File: config.mk
export PLATFORM = ihp-sg13g2
export DESIGN_NAME = pixel_fb_writer
export DESIGN_NICKNAME = d
export VERILOG_FILES = /design/src/rtl/pixel_fb_writer.sv
export SDC_FILE = /design/constraint.sdc
export NUM_CORES = 1
export LEC_CHECK = 0
export BUFFER_PORTS_ARGS = -buffer_cell sg13g2_buf_2
export CAP_MARGIN = 20
export CORE_MARGIN = 25
export CORE_UTILIZATION = 60
export CTS_CLUSTER_SIZE = 5
export DETAILED_ROUTE_END_ITERATION = 6
export PLACE_DENSITY_LB_ADDON = 0.05
export SYNTH_ARGS = -nofsm -noshare
export SYNTH_HDL_FRONTEND = slang
export SYNTH_SLANG_ARGS = --single-unit
File: constraint.sdc
create_clock -name clk -period 3.19 [get_ports clk]
set_clock_uncertainty 0.2 [all_clocks]
set_input_delay 0.319 -clock clk [delete_from_list [all_inputs] [get_ports clk]]
set_output_delay 0.319 -clock clk [all_outputs]
set_load 0.03 [all_outputs]
File: src/rtl/pixel_fb_writer.sv
// rtl/pixel_fb_writer.sv - crops camera pixels into a double-buffered frame buffer and drains them over a req/ack write port
// Pipeline: input register -> address stage -> FIFO -> two-state write FSM.
module pixel_fb_writer #(
  parameter int H_RES      = 320,
  parameter int V_RES      = 240,
  parameter int ADDR_W     = 18,
  parameter int FIFO_DEPTH = 16
) (
  input  logic              clk,
  input  logic              rst_n,
  input  logic              iEn,
  input  logic [35:0]       iData,
  input  logic              iWrAck,
  output logic              oWrReq,
  output logic [ADDR_W-1:0] oWrAddr,
  output logic [15:0]       oWrData,
  output logic              oFrameDone,
  output logic              oDoneBank,
  input  logic              iClrOvf,
  output logic              oOverflow
);
  localparam logic [31:0] H_RES_U = 32'(H_RES);
  localparam logic [31:0] V_RES_U = 32'(V_RES);
  localparam logic [31:0] FRAME_U = 32'(H_RES * V_RES);
  localparam int          PW      = $clog2(FIFO_DEPTH);
  localparam int          EW      = ADDR_W + 17;

  typedef enum logic {S_IDLE, S_REQ} state_t;

  logic              in_range;
  logic              in_valid_q;
  logic [9:0]        in_x_q, in_y_q;
  logic [15:0]       in_rgb_q;
  logic              is_origin, px_last;
  logic              cur_bank_q, cur_bank_d, seen_q, seen_d;
  logic [31:0]       addr_full;
  logic              s1_valid_q;
  logic [EW-1:0]     s1_entry_q;
  logic [EW-1:0]     mem_q [FIFO_DEPTH];
  logic [PW:0]       wr_ptr_q, rd_ptr_q;
  logic              fifo_empty, fifo_full, push, drop, pop;
  logic [EW-1:0]     head;
  logic              ovf_q;
  state_t            state_q, state_d;
  logic              req_q, req_d;
  logic [ADDR_W-1:0] addr_q, addr_d;
  logic [15:0]       data_q, data_d;
  logic              last_q, last_d;
  logic              done_q, done_d;
  logic              done_bank_q, done_bank_d;

  assign in_range = iEn && (32'(iData[35:26]) < H_RES_U) && (32'(iData[25:16]) < V_RES_U);

  always_ff @(posedge clk or negedge rst_n) begin
    if (!rst_n) begin
      in_valid_q <= 1'b0;
      in_x_q     <= '0;
      in_y_q     <= '0;
      in_rgb_q   <= '0;
    end else begin
      in_valid_q <= in_range;
      if (in_range) begin
        in_x_q   <= iData[35:26];
        in_y_q   <= iData[25:16];
        in_rgb_q <= iData[15:0];
      end
    end
  end

  // The (0,0) pixel flips the bank before its own address is formed.
  always_comb begin
    is_origin  = (in_x_q == '0) && (in_y_q == '0);
    cur_bank_d = cur_bank_q;
    seen_d     = seen_q;
    if (in_valid_q && is_origin) begin
      if (seen_q) cur_bank_d = ~cur_bank_q;
      seen_d = 1'b1;
    end
    addr_full = (cur_bank_d ? FRAME_U : 32'd0) + 32'(in_y_q) * H_RES_U + 32'(in_x_q);
    px_last   = (32'(in_x_q) == H_RES_U - 32'd1) && (32'(in_y_q) == V_RES_U - 32'd1);
  end

  always_ff @(posedge clk or negedge rst_n) begin
    if (!rst_n) begin
      s1_valid_q <= 1'b0;
      s1_entry_q <= '0;
      cur_bank_q <= 1'b0;
      seen_q     <= 1'b0;
    end else begin
      s1_valid_q <= in_valid_q;
      cur_bank_q <= cur_bank_d;
      seen_q     <= seen_d;
      if (in_valid_q) s1_entry_q <= {addr_full[ADDR_W-1:0], in_rgb_q, px_last};
    end
  end

  assign fifo_empty = (wr_ptr_q == rd_ptr_q);
  assign fifo_full  = (wr_ptr_q[PW] != rd_ptr_q[PW]) && (wr_ptr_q[PW-1:0] == rd_ptr_q[PW-1:0]);
  assign push       = s1_valid_q && !fifo_full;
  assign drop       = s1_valid_q && fifo_full;
  assign head       = mem_q[rd_ptr_q[PW-1:0]];

  always_ff @(posedge clk) begin
    if (push) mem_q[wr_ptr_q[PW-1:0]] <= s1_entry_q;
  end

  always_ff @(posedge clk or negedge rst_n) begin
    if (!rst_n) begin
      wr_ptr_q <= '0;
      rd_ptr_q <= '0;
      ovf_q    <= 1'b0;
    end else begin
      if (push) wr_ptr_q <= wr_ptr_q + (PW+1)'(1);
      if (pop)  rd_ptr_q <= rd_ptr_q + (PW+1)'(1);
      if (drop)         ovf_q <= 1'b1;
      else if (iClrOvf) ovf_q <= 1'b0;
    end
  end

  always_ff @(posedge clk or negedge rst_n) begin
    if (!rst_n) begin
      state_q     <= S_IDLE;
      req_q       <= 1'b0;
      addr_q      <= '0;
      data_q      <= '0;
      last_q      <= 1'b0;
      done_q      <= 1'b0;
      done_bank_q <= 1'b0;
    end else begin
      state_q     <= state_d;
      req_q       <= req_d;
      addr_q      <= addr_d;
      data_q      <= data_d;
      last_q      <= last_d;
      done_q      <= done_d;
      done_bank_q <= done_bank_d;
    end
  end

  always_comb begin
    state_d = state_q;
    case (state_q)
      S_IDLE:  if (!fifo_empty) state_d = S_REQ;
      S_REQ:   if (iWrAck && fifo_empty) state_d = S_IDLE;
      default: state_d = S_IDLE;
    endcase
  end

  always_comb begin
    pop         = 1'b0;
    req_d       = req_q;
    addr_d      = addr_q;
    data_d      = data_q;
    last_d      = last_q;
    done_d      = 1'b0;
    done_bank_d = done_bank_q;
    case (state_q)
      S_IDLE: if (!fifo_empty) pop = 1'b1;
      S_REQ: begin
        if (iWrAck) begin
          done_d = last_q;
          if (last_q) done_bank_d = (32'(addr_q) >= FRAME_U);
          if (!fifo_empty) pop = 1'b1;
          else             req_d = 1'b0;
        end
      end
      default: ;
    endcase
    if (pop) begin
      req_d                    = 1'b1;
      {addr_d, data_d, last_d} = head;
    end
  end

  assign oWrReq     = req_q;
  assign oWrAddr    = addr_q;
  assign oWrData    = data_q;
  assign oFrameDone = done_q;
  assign oDoneBank  = done_bank_q;
  assign oOverflow  = ovf_q;

endmodule

==> reports/metrics.cfg, run 1 <==
[timing]
grt_setup_unrepaired=no
setup_tns_ns=0
period_share_pct=80.6
layout_min_cycle_time_ns=2.57
worst_pin_slew_ns=0.804
relSlewSlack_pct=67.9
hold_viol_final=0
drv_slew=0
setup_violations=0
drv_fanout=1
achievable-frequency_ghz=0.389

[worst_setup_path]
path_cells=xor2_1 -> nor4_2 -> nand2_1 -> nand2_1 -> nor2_1 -> nand2_1 -> nor2_1 -> buf_2 -> mux2_1
worstPathRequired_ns=3.27
path_delay_family=simple AND/OR/NAND/NOR gates
critPathKind=flip-flop to flip-flop
rr_worst_depth=9
r2r_end=mem_q[14][19]
worst-path-max-fanout=8
cpPeakStageDelay_ns=0.65
critPathMostFrequentCell=nand2_1
critPathLaunchType=flip-flop
reg2reg_from=rd_ptr_q[2]
endpoint_kind=flip-flop
cp_slowest_cell=nor2_1
critPathLaunch=rd_ptr_q[2]
critical_path_buf_inv_count=1
arrival_ns=2.65
ff2ff_setup_slack_ns=0.62

[floorplan]
die_area_um2=128000
die_h_um=358
die_w_um=358
start_util_pct=60.5
io-pin-count=79
core_area_um2=94200
tap_cells=0
row_count=81

[job]
cap_violations=0

[clocking]
clk_path_buf_depth=4
post_cts_resized=0
hold_buffers=37
clk_pin_slew_ns=0.02
cts_sinks=685
cts_made_buffers=186
cts_setup_buffers=0
cts_tree=built
clk_latency_ns=0.40
cts_max_level=5
root_buffer=buf_16

[logic_synthesis]
synth.distinct_cells=40
synth-seq-area-share_pct=58.8
synth_cells=2047
syn_area_um2=57000
synth_ff_type=dfrbpq_1
yosys_warnings=1
avgSynthCellArea_um2=27.9
synth-seq-cells=685

[worst_hold_path]
hold_class=flip-flop to flip-flop
min_path_cells=2
hold_start=oOverflow
hold_path_end=oOverflow

[power_and_ir_drop]
powerDensity_nw_per_um2=432
finalPower_w=0.0308
peakVddDrop_uv=8550
power.leakage_nw=2050

[global_route]
grt_pass1_vias=20000
antenna_found_initial=0
grt_usage_pct=10.4
overflow=0
grt_max_degree=17
grt_pass1_wl_mm=155

[route]
drtIter0Drc=861
drc=0
viasPerCell=6.19
ant_nets=0
dr.pass1.iters=5
wl_per_cell_um=34.1
wl_mm=101
via_count=18400

[layout]
fill_cells=3353
layout_commonest_cell=dfrbpq_1
utilization_pct=75.7
n_antenna_cell=0
final_nets=3001
drive_above_1_share_pct=10.6
final_cell_mix=dfrbpq_1, mux2_1, tiehi
area_delta_synth_final_pct=25.1

[placed_design]
io_buffer_count=78
gp_congestion=0.503
hpwlAfterDp_mm=73.0

[status]
status=complete, but fails checks
violations=fanout limit

[per-stage QoR]
stage / instances / hold slack, ns / instance area, um2 / setup WS (ns)
after global placement: 2735 / 0.0765 / 61900 / 0.671
after global routing: 2967 / 0.103 / 71300 / 0.448
final: 2967 / 0.0902 / 71300 / 0.619
after detailed placement: 2735 / 0.0791 / 61900 / 0.644
after CTS: 2967 / 0.0901 / 71300 / 0.626
after floorplan: 2606 / -0.00893 / 61100 / 1.32
[synth_stat cells (6+ instances only)]
master | n | area share, %
xnor2_1 | 25 | 0.64
buf_4 | 10 | 0.25
nor4_2 | 6 | 0.23
buf_1 | 140 | 1.8
or2_1 | 6 | 0.095
nand2_1 | 35 | 0.45
buf_8 | 6 | 0.25
nand4_1 | 13 | 0.25
inv_1 | 24 | 0.23
dfrbpq_1 | 685 | 59
mux4_1 | 175 | 12
and2_1 | 8 | 0.13
nor2_1 | 40 | 0.51
nor3_1 | 11 | 0.17
nand3_1 | 11 | 0.17
o21ai_1 | 35 | 0.56
a21oi_1 | 28 | 0.45
mux2_1 | 645 | 21
a22oi_1 | 9 | 0.17
xor2_1 | 15 | 0.38
nand2b_1 | 10 | 0.16
buf_2 | 70 | 1.1
[flip-flops by register name (all words and copies together), names as in the netlist, 5 cells and up]
register	flops
wr_ptr_q	5
s1_entry_q	35
in_y_q	10
mem_q	560
in_x_q	10
in_rgb_q	16
rd_ptr_q	5
oWrData	16
oWrAddr	18
[kinds of logic (layout without fill, tap and decap cells)]
group           after synthesis  count (layout)  share of synthesized area, %
mux                         820             820                          32.2
flops                       685             685                          58.8
buf+inv                     254             615                          3.82
simple gates                165             165                          2.69
compound gates               82              82                          1.41
xor+xnor                     40              40                          1.02
other cells                   1             560                        0.0127
[report_power, final]
part	internal (W)	switching, W	total (W)
clock network	0.00886	0.00328	0.0121
logic	0.00324	0.00212	0.00536
registers	0.0128	0.000492	0.0133
[worst max-delay path by stage]
| stage | to | slack (ns) | cells after the start |
|---|---|---|---|
| after floorplan | s1_entry_q[34] | 1.32 | 11 |
| after global placement | mem_q[12][17] | 0.67 | 9 |
| after detailed placement | mem_q[14][17] | 0.64 | 9 |
| after CTS | mem_q[14][17] | 0.63 | 9 |
| after global routing | mem_q[14][12] | 0.45 | 9 |
| final | mem_q[14][19] | 0.62 | 9 |
[worst register-to-register path, delay by kind of cell, from the launching register on]
family,cells,stage delay [ns]
simple gates,6,1.18
buf+inv,1,0.36
flops,1,0.31
mux,1,0.21
xor+xnor,1,0.18
[cell type report]
class	instances	area, um2	area share [%]
Multi-Input combinational cell	1107	21300	29.8
Sequential cell	685	33600	47.0
Timing Repair Buffer	394	3440	4.82
Tie cell	560	4060	5.70
Clock buffer	195	8850	12.4
Inverter	26	149	0.209
[routing by layer]
layer | part of all wire, % | global-route usage [%] | routed length, um | vias up
Metal1 | - | - | - | 9515
Metal2 | 53 | 25.4 | 54100 | 8573
Metal3 | 45 | 16.9 | 45500 | 291
Metal4 | 1.6 | 0.0956 | 1620 | 0
Metal5 | 0 | 0 | 0 | -
(Power assumes the default switching activity.)
==> run 2: changes to the inputs <==
- clock period: 3.19 -> 2.5 ns (I/O delays scaled with it)
==> run 2 against run 1 <==
Largest power group unchanged; die area unchanged; hold slack worse by 0.0064 ns; core utilization up 0.19 points; sequential power up 28%; combinational power up 29%; the run still ends with fanout limit unresolved; routed wire length up 1.1%; cell area up 0.26%; non-clock buffer count up 10; via count about the same; clock-buffer cell count unchanged.
==> reports/metrics.cfg, run 2 (synthesis gave the netlist of run 1 again) <==
[status]
status=complete, but fails checks
violations=fanout limit

[floorplan]
start_util_pct=60.5
tap_cells=0
die_h_um=358
io-pin-count=79
row_count=81
core_area_um2=94200
die_area_um2=128000
die_w_um=358

[placed_design]
io_buffer_count=78
gp_congestion=0.507
hpwlAfterDp_mm=73.0
dpl_worst_slack_ns=0.268

[timing]
period_share_pct=91.2
grt_setup_unrepaired=no
drv_fanout=1
hold_viol_final=0
fin_ws_ns=0.220
achievable-frequency_ghz=0.439
relSlewSlack_pct=81.2
worst_pin_slew_ns=0.473
drv_slew=0
setup_tns_ns=0
setup_violations=0
layout_min_cycle_time_ns=2.28

[global_route]
grt_pass1_vias=20300
overflow=0
grt_pass1_wl_mm=156
grt_usage_pct=10.4
grt_max_degree=17
antenna_found_initial=0

[clocking]
root_buffer=buf_16
clk_path_buf_depth=4
post_cts_resized=0
clk_pin_slew_ns=0.02
cts_tree=built
clk_latency_ns=0.41
cts_max_level=5
cts_sinks=685
cts_made_buffers=186

[worst_setup_path]
worst-path-max-fanout=7
arrival_ns=2.35
ff2ff_setup_slack_ns=0.22
endpoint_kind=flip-flop
critPathKind=flip-flop to flip-flop
critPathLaunchType=flip-flop
worstPathRequired_ns=2.57

[power_and_ir_drop]
power.leakage_nw=2050
powerDensity_nw_per_um2=551
peakVddDrop_uv=11900

[route]
wl_mm=102
drtIter0Drc=824
drc=0
ant_nets=0
dr.pass1.iters=5
via_count=18400
wl_per_cell_um=34.4
viasPerCell=6.18

[layout]
largest_register_ffs=560
final_nets=3011
drive_above_1_share_pct=11.7
area_delta_synth_final_pct=25.4
layout_commonest_cell=dfrbpq_1
n_antenna_cell=0
fill_cells=3340
utilization_pct=75.9
final_cell_mix=dfrbpq_1, mux2_1, tiehi

[worst_hold_path]
hold_class=flip-flop to flip-flop

[job]
cap_violations=0

[run 2: cell types whose count changed in the layout (fill, tap and decap cells not counted), sizes merged]
cell         change
buf              +9
dlygate4sd3      +1
[run 2: critical path, stage by stage, from the launching register on]
cell	delay, ns
dfrbpq_1	0.26
xor2_1	0.16
nor4_2	0.08
nand2_1	0.06
nand2_1	0.10
nor2_1	0.08
nand2_1	0.12
nor3_1	0.27
buf_2	0.25
buf_1	0.33
mux2_1	0.24
[run 2: stage by stage]
stage / std cells / area, um2 / hold slack (ns) / total power [W]
floorplan: 2606 / 61100 / -0.00893 / 0.0226
global placement: 2744 / 62100 / 0.0753 / 0.0238
detailed placement: 2744 / 62100 / 0.0798 / 0.0239
CTS: 2977 / 71500 / 0.0822 / 0.0395
global route: 2977 / 71500 / 0.0677 / 0.0405
finish: 2977 / 71500 / 0.0838 / 0.0394
[run 2: worst paths after layout]
kind | start | endpoint | depth (start not counted)
worst min register to register | wr_ptr_q[4] | wr_ptr_q[4] | 1
worst min-delay path | wr_ptr_q[4] | wr_ptr_q[4] | 1
min in group asynchronous | rst_n | oWrData[5] | 2
worst max-delay path | wr_ptr_q[1] | mem_q[2][24] | 10
max in group asynchronous | rst_n | s1_entry_q[9] | 4
worst max register to register | wr_ptr_q[1] | mem_q[2][24] | 10
[run 2: area by class of cell]
class / count / area (um2) / area share [%]
flip-flops and latches: 685 / 33600 / 46.9
multi-input cells: 1107 / 21300 / 29.8
clock buffers: 195 / 8850 / 12.4
tie cells: 560 / 4060 / 5.68
repair buffers: 404 / 3620 / 5.06
inverters: 26 / 149 / 0.208
[run 2: repair_timing]
| action | in CTS | in global routing |
|---|---|---|
| setup buffers | 0 | 0 |
| hold buffers | 38 | 0 |
| endpoints found under the hold margin | 38 | 0 |
[run 2: metal layers]
metal   wire [um]  global-route usage [%]
Metal2      55600                    25.5
Metal3      45400                    17.0
Metal4       1410                  0.0923
Metal5          0                       0
[run 2: power by group]
part / total, W / internal [W] / switching (W)
clock network: 0.0155 / 0.0113 / 0.00420
logic: 0.00692 / 0.00417 / 0.00275
registers: 0.0170 / 0.0164 / 0.000615
total: 0.0394 / 0.0319 / 0.00756
==> run 3: changes to the inputs <==
- ABC_AREA: default -> 1
==> run 3 against run 2 <==
The run still ends with fanout limit unresolved; global-route usage increased by 2.8 points; cell area rose by 1.4%; routed wire length up 28%; core utilization is 0.92 points higher; sequential power about the same.
==> reports/metrics.cfg, run 3 <==
[logic_synthesis]
syn_area_um2=57200
synth_cells=3371
synth_top_area_cell=dfrbpq_1
synth_top_area_share_pct=58.7
synth_most_common_cell=nand2_1
synth-seq-cells=685
synthTopCellsByArea=dfrbpq_1, o21ai_1, nand2_1, nand3_1, nand2b_1
synth.distinct_cells=35
avgSynthCellArea_um2=17.0
ys_top_cells_by_count=nand2_1, o21ai_1, dfrbpq_1
yosys_warnings=1
synth-seq-area-share_pct=58.7
synth_ff_type=dfrbpq_1

[clocking]
cts_tree=built
root_buffer=buf_16
clk_pin_slew_ns=0.02
cts_sinks=685
post_cts_resized=0
cts_setup_buffers=0
clk_path_buf_depth=4
clk_latency_ns=0.43
cts_max_level=5
cts_made_buffers=186

[timing]
setup_violations=0
relSlewSlack_pct=83.3
drv_fanout=1
grt_setup_unrepaired=no
achievable-frequency_ghz=0.436
hold_viol_final=0
period_share_pct=91.8
drv_slew=0
layout_min_cycle_time_ns=2.29
worst_pin_slew_ns=0.418
setup_tns_ns=0

[power_and_ir_drop]
seqPwrFrac_pct=42.7
comb_power_share_pct=18.0
switching_share_pct=24.5
switchingPower_w=0.00974
powerDensity_nw_per_um2=548
power.share.clock_pct=39.3
power.leakage_nw=1930
finalPower_w=0.0397
peakVddDrop_uv=14300
internal_power_w=0.0300

[worst_setup_path]
rr_worst_depth=10
reg2reg_from=rd_ptr_q[0]
r2r_end=oWrData[3]
ff2ff_setup_slack_ns=0.21
worstSetupEndpoint=oWrData[3]
critPathKind=flip-flop to flip-flop
worst-path-max-fanout=8
critPathLaunchType=flip-flop
endpoint_kind=flip-flop
critPathLaunch=rd_ptr_q[0]
arrival_ns=2.40
worstPathRequired_ns=2.60

[layout]
multi_input_area_um2=20400
register_area_um2=33600
layout_commonest_cell=nand2_1
stdcell_area_um2=72500
drive_above_1_share_pct=8.64
final_nets=4445
area_delta_synth_final_pct=26.8
largest_register_ffs=560
n_antenna_cell=0
fill_cells=3778
final_cell_mix=nand2_1, o21ai_1, dfrbpq_1
finalNonFillerCells=4411

[worst_hold_path]
hold_class=input pin to async pin

[route]
drtIter0Drc=1968
ant_nets=0
wl_mm=131
wl_per_cell_um=29.7
via_count=27200
dr.pass1.iters=5
drc=0
viasPerCell=6.16

[placed_design]
gp_congestion=0.507
dpl.cell_count=4180
postPlaceCellArea_um2=63100
hpwlAfterDp_mm=95.3
io_buffer_count=78

[global_route]
antenna_found_initial=0
grt_max_degree=17
grt_pass1_vias=27200
grt_usage_pct=13.2
grt_pass1_wl_mm=199
overflow=0

[status]
status=complete, but fails checks
violations=fanout limit

[floorplan]
io-pin-count=79
die_h_um=359
start_util_pct=60.6
tap_cells=0
die_area_um2=129000
row_count=81
core_area_um2=94400
die_w_um=359

[job]
cap_violations=0

==> run 3: cell types whose count changed in the layout (fill, tap and decap cells not counted), sizes merged, moves of 175 or more <==
cell / change
buf: +186
nand2: +697
mux4: -175
nand3: +228
o21ai: +655
nand2b: +188
mux2: -617
==> run 3: metal layers <==
metal	routed length [um]	GRT usage, %	vias to the layer above
Metal4	6890	0.592	12
Metal5	138	0	-
Metal3	58500	21.5	1028
Metal2	65500	31.9	12700
Metal1	-	-	13400
==> run 3: what timing repair did <==
| action | in CTS | in global routing |
|---|---|---|
| endpoints found under the setup margin | 0 | 0 |
| hold endpoints to repair | 38 | 0 |
| hold buffers | 36 | 0 |
==> run 3: how the worst min path moves through the flow <==
stage / from / end / slack, ns / cells after the start
floorplan: in_valid_q / s1_valid_q / 0.04 / 0
detailed placement: mem_q[1][19] / mem_q[1][19] / 0.08 / 2
global route: rst_n / s1_entry_q[34] / 0.03 / 2
CTS: rst_n / s1_entry_q[31] / 0.03 / 2
global placement: mem_q[9][0] / mem_q[9][0] / 0.07 / 2
finish: rst_n / s1_entry_q[34] / 0.06 / 2
==> run 3: power by group through the flow <==
stage               logic, W  clock network [W]  registers (W)
floorplan            0.00437                  0         0.0170
global placement     0.00679                  0         0.0170
detailed placement   0.00691                  0         0.0170
CTS                  0.00705             0.0156         0.0170
global route         0.00788             0.0161         0.0170
finish               0.00717             0.0156         0.0169
==> run 3: worst max-delay path, stage by stage, from the launching register on <==
cell      delay, ns
dfrbpq_1       0.28
nand2_1        0.22
inv_1          0.30
buf_2          0.23
buf_2          0.14
buf_1          0.21
a221oi_1       0.16
o21ai_1        0.09
nand3_1        0.13
a21oi_1        0.12
a21o_1         0.09
==> run 3: through the flow <==
step	worst slack (ns)	util, %	hold slack (ns)
floorplan	0.705	-	0.0398
global placement	0.320	66.9	0.0747
detailed placement	0.330	66.9	0.0784
CTS	0.222	76.9	0.0324
global route	0.0680	76.9	0.0292
finish	0.205	76.9	0.0630
==> run 3: final cells by class <==
type	count	area share (%)
inverters	90	0.693
flip-flops and latches	685	46.3
clock buffers	195	12.2
tie cells	560	5.61
repair buffers	588	7.14
multi-input cells	2293	28.1
==> run 3: kinds of logic after synthesis <==
kind of cell	count (synthesis)	synth area share (%)
multiplexers	28	0.892
other	1	0.0127
flip-flops	685	58.7
XOR/XNOR	39	0.990
AO/OA/AOI/OAI	941	15.7
buffers and inverters	392	5.68
AND/OR/NAND/NOR	1285	18.0
